[config.mk]
export PLATFORM = ihp-sg13g2
export DESIGN_NAME = score_counter_bank
export DESIGN_NICKNAME = d
export VERILOG_FILES = /design/src/rtl/score_counter_bank.sv
export SDC_FILE = /design/constraint.sdc
export NUM_CORES = 1
export LEC_CHECK = 0
export ABC_AREA = 1
export ABC_CLOCK_PERIOD_IN_PS = 1400
export BUFFER_PORTS_ARGS = -buffer_cell sg13g2_buf_2
export CAP_MARGIN = 20
export CORE_MARGIN = 17
export CORE_UTILIZATION = 40
export DETAILED_ROUTE_END_ITERATION = 16
export GPL_ROUTABILITY_DRIVEN = 0
export PLACE_DENSITY_LB_ADDON = 0.05
export SLEW_MARGIN = 15
export SYNTH_ARGS = -nofsm -noshare
export SYNTH_HDL_FRONTEND = slang
export SYNTH_SLANG_ARGS = --single-unit
export TNS_END_PERCENT = 1
[constraint.sdc]
create_clock -name clk -period 1.4 [get_ports clk]
set_clock_uncertainty 0.1 [all_clocks]
set_input_delay 0.14 -clock clk [delete_from_list [all_inputs] [get_ports clk]]
set_output_delay 0.14 -clock clk [all_outputs]
set_load 0.005 [all_outputs]
[src/rtl/score_counter_bank.sv]
// Multi-digit BCD score counter with wrap/saturate, best-score capture and
// active-low 7-segment outputs with optional leading-zero blanking.

module bcd_seg7 (
    input  logic [3:0] digit_i,
    input  logic       blank_i,
    output logic [6:0] seg_o
);
    always_comb begin
        seg_o = 7'b1111111;
        if (!blank_i) begin
            case (digit_i)
                4'd0: seg_o = 7'b1000000;
                4'd1: seg_o = 7'b1111001;
                4'd2: seg_o = 7'b0100100;
                4'd3: seg_o = 7'b0110000;
                4'd4: seg_o = 7'b0011001;
                4'd5: seg_o = 7'b0010010;
                4'd6: seg_o = 7'b0000010;
                4'd7: seg_o = 7'b1111000;
                4'd8: seg_o = 7'b0000000;
                4'd9: seg_o = 7'b0010000;
                default: seg_o = 7'b1111111;
            endcase
        end
    end
endmodule

module score_counter_bank #(
    parameter int NUM_DIGITS    = 3,
    parameter int SATURATE      = 0,
    parameter int BLANK_LEADING = 1
) (
    input  logic                    clk,
    input  logic                    reset,
    input  logic                    ongoing,
    input  logic                    inc,
    input  logic                    dec,
    input  logic                    show_best,
    output logic [7*NUM_DIGITS-1:0] HEX,
    output logic [4*NUM_DIGITS-1:0] score_bcd,
    output logic [4*NUM_DIGITS-1:0] best_bcd,
    output logic                    overflow,
    output logic                    underflow
);
    logic [NUM_DIGITS-1:0][3:0] score_q, score_d;
    logic [NUM_DIGITS-1:0][3:0] best_q, best_d;
    logic                       ongoing_q;
    logic                       ovf_q, ovf_d, unf_q, unf_d;

    logic [NUM_DIGITS-1:0][3:0] inc_val, dec_val, sel;
    logic                       at_max, at_min;
    logic [NUM_DIGITS-1:0]      blank;
    logic [NUM_DIGITS-1:0][6:0] hex_w;

    // Ripple carry/borrow: a digit changes only while every lower digit rolled over.
    always_comb begin
        logic carry, borrow;
        carry  = 1'b1;
        borrow = 1'b1;
        for (int i = 0; i < NUM_DIGITS; i++) begin
            inc_val[i] = score_q[i];
            dec_val[i] = score_q[i];
            if (carry) begin
                if (score_q[i] == 4'd9) inc_val[i] = 4'd0;
                else begin
                    inc_val[i] = score_q[i] + 4'd1;
                    carry      = 1'b0;
                end
            end
            if (borrow) begin
                if (score_q[i] == 4'd0) dec_val[i] = 4'd9;
                else begin
                    dec_val[i] = score_q[i] - 4'd1;
                    borrow     = 1'b0;
                end
            end
        end
        at_max = carry;
        at_min = borrow;
    end

    always_comb begin
        score_d = score_q;
        ovf_d   = 1'b0;
        unf_d   = 1'b0;
        if (!ongoing) begin
            score_d = '0;
        end else if (inc && !dec) begin
            ovf_d = at_max;
            if (!(at_max && SATURATE != 0)) score_d = inc_val;
        end else if (dec && !inc) begin
            unf_d = at_min;
            if (!(at_min && SATURATE != 0)) score_d = dec_val;
        end
    end

    // Packed BCD digits order the same as the decimal value, so a vector compare suffices.
    always_comb begin
        best_d = best_q;
        if (ongoing_q && !ongoing && (score_q > best_q)) best_d = score_q;
    end

    always_ff @(posedge clk) begin
        if (reset) begin
            score_q   <= '0;
            best_q    <= '0;
            ongoing_q <= 1'b0;
            ovf_q     <= 1'b0;
            unf_q     <= 1'b0;
        end else begin
            score_q   <= score_d;
            best_q    <= best_d;
            ongoing_q <= ongoing;
            ovf_q     <= ovf_d;
            unf_q     <= unf_d;
        end
    end

    assign sel = show_best ? best_q : score_q;

    always_comb begin
        logic z;
        z = 1'b1;
        for (int i = NUM_DIGITS - 1; i >= 0; i--) begin
            z        = z && (sel[i] == 4'd0);
            blank[i] = (BLANK_LEADING != 0) && (i != 0) && z;
        end
    end

    for (genvar g = 0; g < NUM_DIGITS; g++) begin : g_digit
        bcd_seg7 u_seg (
            .digit_i (sel[g]),
            .blank_i (blank[g]),
            .seg_o   (hex_w[g])
        );
    end

    assign HEX       = hex_w;
    assign score_bcd = score_q;
    assign best_bcd  = best_q;
    assign overflow  = ovf_q;
    assign underflow = unf_q;
endmodule

==> results of run 1 <==
-- worst max-delay path, cell delays in order (launching register included) --
cell and delay [ps]:
dfrbpq_2 210, inv_2 70, nor2_1 50, nor2b_2 90
nand2_2 80, buf_1 90, nand2_1 50, and2_2 140
nand3_1 70, buf_2 90
-- path summary, 6_finish.rpt --
check	startpoint	to	slack (ps)	cells after the start
setup / recovery	score_bcd[6]$_SDFFE_PP0P_	HEX[10]	20	9
setup reg to reg	best_bcd[11]$_SDFFE_PP0P_	best_bcd[4]$_SDFFE_PP0P_	40	12
hold / removal	inc	underflow$_SDFF_PP0_	120	4
hold reg to reg	score_bcd[4]$_SDFFE_PP0P_	score_bcd[4]$_SDFFE_PP0P_	270	2
-- logic make-up after synthesis --
kind of cell,share of synthesized area
XOR/XNOR,0.0454
AND/OR/NAND/NOR,0.437
other,0.00162
buffers and inverters,0.107
flip-flops,0.296
AO/OA/AOI/OAI,0.113
-- power by group through the flow --
| stage | Sequential, mW | Combinational, mW | Clock (mW) |
|---|---|---|---|
| 2_1_floorplan | 1.16 | 0.546 | 0 |
| 3_3_place_gp | 1.16 | 0.815 | 0 |
| 3_5_place_dp | 1.16 | 0.822 | 0 |
| 4_1_cts | 1.16 | 0.848 | 0.330 |
| 5_1_grt | 1.17 | 0.976 | 0.359 |
| 6_report | 1.16 | 0.870 | 0.316 |
-- routing by layer --
layer	routed length, um	vias up	track usage
Metal5	0	-	0
Metal4	207	0	0
Metal3	4200	35	0.109
Metal2	5100	1096	0.164
Metal1	-	1481	-
-- repair_timing --
action                     CTS  global route
resized for setup           32            28
pin swaps                    6            10
setup endpoints to repair   15            33
setup buffers               17             6
-- registers in the layout (all words and copies together) (netlist names) --
signal,flops
best_bcd,12
ongoing_q,1
overflow,1
score_bcd,12
underflow,1
-- placed cells by master (no fill, tap or decap), drive strengths merged --
master	netlist	final
a21oi	17	17
a21o	1	1
nand4	2	2
nor3	2	2
a22oi	4	4
nor2b	26	26
nand2b	12	12
or3	1	1
xor2	2	2
buf	9	117
tiehi	1	27
and2	5	5
o21ai	28	28
dfrbpq	27	27
inv	50	51
xnor2	12	12
nand2	110	110
nand3b	3	3
a221oi	3	3
nor2	48	48
nand3	25	25
-- final cells by class --
type	count	area (um2)
Tie cell	27	196
Sequential cell	27	1350
Timing Repair Buffer	112	938
Clock buffer	5	72.6
Inverter	50	323
Clock inverter	1	5.44
Fill cell	708	5090
Multi-Input combinational cell	301	2750
==> flow_summary.toml, run 1 <==
[run_status]
outcome = "completed"

[floorplanning]
core_um2 = 10700
start_util = 0.417
die_area_um2 = 19500
die_h_um = 140
rows = 27
taps = 0
pin_count = 53
die_width_um = 140

[routing]
remaining_drc_errors = 0
detail-route-antenna-nets = 0
wl_um = 9510
vias_per_cell = 4.99
vias = 2612
drt_pass1_iterations = 4
dr.first_iter.drc_count = 139
post_drt_wl_per_cell_um = 18.2

[sta]
fmax_mhz = 722
max_slew.worst_pin.slew_ps = 211
hold_viol_final = 0
drv_fanout = 0
tns_ps = 0
relSlewSlack = 0.916
fin_crit_sh = 0.989
period_minus_slack_ps = 1380
finalMaxSlewViolations = 0
grt_setup_unrepaired = "yes"
setup_viol = 0
final.setup.worst_slack_ps = 15.4
hold_slack_ps = 117

[yosys]
syn-cell-area_um2 = 4480
syn_inst = 388
synth_cell_type_count = 30
synth_top_flop_cell = "dfrbpq_1"
yosysTopAreaCell = "dfrbpq_1"
synth_top_area_share = 0.296
netlist_top_cells_count = "97 x nand2_1, 45 x inv_1, 41 x nor2_1"
ys_ff_latch = 27
syn_area_per_cell_um2 = 11.5
synth.most_common_cell = "nand2_1"
ys_top_cells_by_area = "dfrbpq_1 30%, nand2_1 16%, nor2_1 6.6%"
yosysWarnings = 1
synth-seq-area-share = 0.296

[layout]
final_util = 0.525
finalNonFillerCells = 523
fin_area_um2 = 5640
drive_above_1_share = 0.285
insertedDiodeCount = 0
final_net_count = 530
area_delta_synth_final_pct = 25.9

[pwr]
vdd_drop_max_v = 0.00685
power.leakage_nw = 334
sequentialPowerShare = 0.494
power_switching_mw = 0.684
swShare = 0.292
power_mw = 2.35
power_frac_comb = 0.371
clkPwrFrac = 0.135
powerDensity_nw_per_um2 = 416
intPower_mw = 1.66

[placed_design]
dp_cells = 500
io_buffers = 52
placed_area_um2 = 5270
dpl_worst_slack_ps = 23.7
dp_hpwl_um = 7820

[cts]
h-tree-depth = 2
cts_sinks = 27
cts.clk_slew.worst_paths_ps = 50
cts_tree = "done"
cts_inserted_buffers = 5
cts_root_buffer = "buf_4"
ctsHoldBuffers = 0
cts_buffer_depth = 2
clock_latency_ps = 200

[critical_path]
arrival_ps = 1140
cp_max_fo = 6
cp-end-kind = "output pin"
critPathKind = "flop to output pin"
crit_required_ps = 1160
startpoint_type = "flop"

[hold_path]
hold_class = "primary input to flop"

[flow_run]
cap_viol_max_count = 0

[global_route]
grt_pass1_wl_um = 15300
grt_max_degree = 9
antenna_found_initial = 0
grt_usage = 0.0667
grt_pass1_vias = 2659
overflow = 0
No activity file was read; power rests on OpenSTA's default activity.
==> run 2, diff against run 1 <==
- ABC_CLOCK_PERIOD_IN_PS: 1400 -> not set
- clock period: 1.4 -> 1.37 ns (I/O delays scaled with it)
==> run 2 against run 1 <==
Against the previous run:
- the flow now finishes with violations (setup timing)
- non-clock buffer count increased by 20
- sequential power about the same
- core utilization up 1.6 points
- critical path depth up 1
- final area is 3.1% higher
- clock power barely moved
==> flow_summary.toml, run 2 (synthesis gave the netlist of run 1 again) <==
[cts]
cts_buffer_depth = 2
clock_latency_ps = 200
cts_root_buffer = "buf_4"
ctsHoldBuffers = 0
h-tree-depth = 2
cts.clk_slew.worst_paths_ps = 50
cts_sinks = 27
cts_inserted_buffers = 5
cts_tree = "done"

[sta]
relSlewSlack = 0.905
hold_viol_final = 0
final.setup.worst_slack_ps = -5.21
max_slew.worst_pin.slew_ps = 238
fmax_mhz = 727
drv_fanout = 0
fin_crit_sh = 1.00
grt_setup_unrepaired = "yes"
setup_viol = 1
period_minus_slack_ps = 1380
finalMaxSlewViolations = 0

[critical_path]
crit_path_max_incr_delay_ps = 200
cp_slowest_cell = "dfrbpq_2"
cp_cell_sequence = "inv_2 -> nor2_2 -> nor2b_2 -> buf_1 -> o21ai_1 -> inv_1 -> nand2_2 -> nand2_1 -> o21ai_1 -> buf_2"
cp_max_fo = 4
cp_common_cell = "o21ai_1"
critPathKind = "flop to output pin"
arrival_ps = 1140
cp-end-kind = "output pin"
startpoint_type = "flop"
crit_required_ps = 1130
worst-r2r-cell-count = 11

[floorplanning]
taps = 0
die_width_um = 140
pin_count = 53
core_um2 = 10700
die_area_um2 = 19500
rows = 27
die_h_um = 140
start_util = 0.417

[layout]
area_delta_synth_final_pct = 29.9
final_net_count = 550
layout_common_cells = "90 x nand2_1, 66 x buf_1, 63 x buf_2"
fin_area_um2 = 5810
layout_commonest_cell = "nand2_1"
final_util = 0.542
drive_above_1_share = 0.295
insertedDiodeCount = 0

[pwr]
sequentialPowerShare = 0.487
power.leakage_nw = 324
power_mw = 2.44
power_frac_comb = 0.383
intPower_mw = 1.73
clkPwrFrac = 0.131
power_switching_mw = 0.710
vdd_drop_max_v = 0.00441
powerDensity_nw_per_um2 = 419
swShare = 0.291

[global_route]
grt_pass1_wl_um = 15700
grt_max_degree = 9
grt_pass1_vias = 2738
grt_usage = 0.0687
antenna_found_initial = 0
overflow = 0

[routing]
vias_per_cell = 5.03
top_layer_used = "Metal4"
vias = 2734
wl_um = 10000
remaining_drc_errors = 0
drt_pass1_iterations = 4
detail-route-antenna-nets = 0
wl_metal4_um = 183
wl_metal2_um = 5590
post_drt_wl_per_cell_um = 18.4
dr.first_iter.drc_count = 138
wl_metal3_um = 4250

[placed_design]
placed_area_um2 = 5300
dp_hpwl_um = 7800
io_buffers = 52

[hold_path]
hold_class = "primary input to flop"
min_delay_path_depth = 4

[run_status]
violations = "setup timing"
outcome = "finished with violations"

[flow_run]
cap_viol_max_count = 0
run 2: cell count changes in the layout (fill, tap and decap cells not counted), moves of 2 or more:
cell,delta
buf_1,+15
buf_2,+3
dfrbpq_1,-5
dfrbpq_2,+5
buf_4,+2
run 2: through the flow:
step,std cells,TNS (ps),hold WS [ps],setup WS (ps)
CTS,535,-9.42,93.5,-6.68
detailed placement,503,0,259,18.0
global route,543,-1470,105,-104
finish,543,-5.21,99.1,-5.21
global placement,503,0,259,39.7
floorplan,414,0,128,175
run 2: critical path: cells and delay by family, from the launching register on:
kind	cells	cell delay (ps)
and+or+nand+nor	4	190
AOI/OAI and AO/OA	2	230
buffers and inverters	4	330
DFF	1	200
run 2: layout make-up:
class,instances,area (um2)
fill,702,4920
multi-input combinational,301,2750
sequential,27,1360
timing repair buffer,132,1100
inverter,50,325
tie,27,196
clock buffer,5,72.6
clock inverter,1,5.44
run 2: path summary, 6_finish.rpt:
kind,slack (ps),endpoint,startpoint
setup / recovery,-5,HEX[17],score_bcd[9]$_SDFFE_PP0P_
hold / removal,100,best_bcd[5]$_SDFFE_PP0P_,reset
setup reg to reg,50,best_bcd[6]$_SDFFE_PP0P_,score_bcd[9]$_SDFFE_PP0P_
hold reg to reg,280,best_bcd[8]$_SDFFE_PP0P_,best_bcd[8]$_SDFFE_PP0P_
run 2: metal layers:
metal,vias up,track usage
Metal1,1523,-
Metal4,0,0
Metal5,-,0
Metal3,45,0.111
Metal2,1166,0.171
run 2: repair_timing:
item | in CTS | in global routing
setup buffers | 26 | 10
hold endpoints to repair | 0 | 0
endpoints found under the setup margin | 11 | 39
pin swaps | 6 | 11
resized for setup | 33 | 40
run 2: power groups by stage:
| stage | sequential [mW] | combinational (mW) | clock [mW] |
|---|---|---|---|
| 2_1_floorplan | 1.19 | 0.558 | 0 |
| 3_3_place_gp | 1.19 | 0.834 | 0 |
| 3_5_place_dp | 1.19 | 0.842 | 0 |
| 4_1_cts | 1.18 | 0.894 | 0.337 |
| 5_1_grt | 1.19 | 1.04 | 0.364 |
| 6_report | 1.19 | 0.932 | 0.319 |
==> run 3, diff against run 2 <==
- clock period: 1.37 -> 1.19 ns (I/O delays scaled with it)
==> run 3 against run 2 <==
Against the previous run:
- the flow still finishes with violations (setup timing)
- setup slack worse by 270 ps
- register-to-register slack lost 150 ps
- flip-flop and latch count unchanged
- combinational power is 33% higher
- critical endpoint is now HEX[8]
- largest cell class unchanged
==> flow_summary.toml, run 3 (synthesis gave the netlist of run 1 again) <==
[routing]
drt_pass1_iterations = 4
dr.first_iter.drc_count = 127
remaining_drc_errors = 0
vias = 2925
wl_um = 10600
vias_per_cell = 4.76
post_drt_wl_per_cell_um = 17.3
detail-route-antenna-nets = 0

[critical_path]
cp_slowest_cell = "dfrbpq_2"
crit_required_ps = 970
crit_path_max_incr_delay_ps = 200
cp_max_fo = 5
cp_common_cell = "o21ai_1"
reg2reg_slack_ps = -100
cp-end-kind = "output pin"
cp_cell_sequence = "buf_8 -> o21ai_1 -> nand2_2 -> nor2_2 -> nand3_1 -> and2_2 -> o21ai_1 -> buf_2"
cpLargestDelayFamily = "simple AND/OR/NAND/NOR gates"
crit_buf_inv = 2
critPathKind = "flop to output pin"
arrival_ps = 1240
startpoint_type = "flop"

[global_route]
grt_pass1_vias = 2968
antenna_found_initial = 0
overflow = 0
grt_pass1_wl_um = 17200
grt_usage = 0.0748
grt_max_degree = 9

[sta]
setup_viol = 36
max_slew.worst_pin.slew_ps = 208
hold_viol_final = 0
drv_fanout = 0
finalMaxSlewViolations = 0
fmax_mhz = 684
final.setup.worst_slack_ps = -271
relSlewSlack = 0.917
grt_setup_unrepaired = "yes"
period_minus_slack_ps = 1460
tns_ps = -4300
fin_crit_sh = 1.23

[cts]
cts_inserted_buffers = 5
cts_sinks = 27
cts.clk_slew.worst_paths_ps = 60
cts_buffer_depth = 2
clock_latency_ps = 200
h-tree-depth = 2
cts_root_buffer = "buf_4"
cts_tree = "done"

[floorplanning]
pin_count = 53
die_area_um2 = 19500
die_h_um = 140
rows = 27
die_width_um = 140
start_util = 0.417
core_um2 = 10700
taps = 0

[pwr]
power_mw = 2.99
powerDensity_nw_per_um2 = 458
power.leakage_nw = 290
vdd_drop_max_v = 0.0111

[flow_run]
cap_viol_max_count = 0

[layout]
drive_above_1_share = 0.320
area_delta_synth_final_pct = 45.9
final_net_count = 620
layout_commonest_cell = "buf_1"
final_util = 0.609
insertedDiodeCount = 0
finalNonFillerCells = 615
layout_common_cells = "111 x buf_1, 87 x nand2_1, 81 x buf_2"
fin_area_um2 = 6530

[placed_design]
placed_area_um2 = 6030
io_buffers = 52
dp_cells = 592
dp_hpwl_um = 8690

[run_status]
outcome = "finished with violations"
violations = "setup timing"

[hold_path]
hold_class = "primary input to flop"
-- run 3: changes by cell type in the layout (fill, tap and decap cells not counted), sizes merged --
cell	previous run	this run
buf	137	209
-- run 3: what timing repair did --
action,in CTS,in global routing
resized for setup,38,56
hold buffers,0,0
pin swaps,10,11
endpoints found under the hold margin,0,0
setup endpoints to repair,38,43
setup buffers,9,6
-- run 3: final cells by class --
class	instances	area, um2
flip-flops and latches	27	1360
clock buffers	7	87.1
repair buffers	202	1770
fillers	667	4200
clock inverters	1	5.44
multi-input cells	301	2800
tie cells	27	196
inverters	50	312
-- run 3: through the flow --
step / hold WS, ps / setup WS, ps
after CTS: 94.1 / -268
after global placement: 243 / -82.4
after global routing: 105 / -405
after floorplan: 110 / 8.20
final: 105 / -271
after detailed placement: 241 / -126
-- run 3: path summary, 6_finish.rpt --
kind / startpoint / depth (start not counted) / end
max reg2reg: score_bcd[8]$_SDFFE_PP0P_ / 11 / best_bcd[10]$_SDFFE_PP0P_
min reg2reg: score_bcd[0]$_SDFFE_PP0P_ / 3 / score_bcd[0]$_SDFFE_PP0P_
min: reset / 4 / best_bcd[4]$_SDFFE_PP0P_
max: score_bcd[8]$_SDFFE_PP0P_ / 8 / HEX[8]
-- run 3: per-layer routing --
layer   routed length [um]  vias up  track usage
Metal1                   -     1663            -
Metal2                6070     1238        0.187
Metal3                4450       24        0.120
Metal4                  93        0            0
Metal5                   0        -            0
-- run 3: worst reg2reg max path, stage delays in order (launching register included) --
cell	delay, ps
dfrbpq_2	200
buf_1	80
xnor2_1	100
nand2_2	90
nand2b_1	110
nor2b_2	60
nand2_2	50
nand2_2	60
nand2_2	70
buf_8	100
nand2_2	30
nor2b_1	100
-- run 3: power breakdown --
group	internal [mW]	switching [mW]
Sequential	1.32	0.0353
Clock	0.178	0.219
Combinational	0.627	0.612
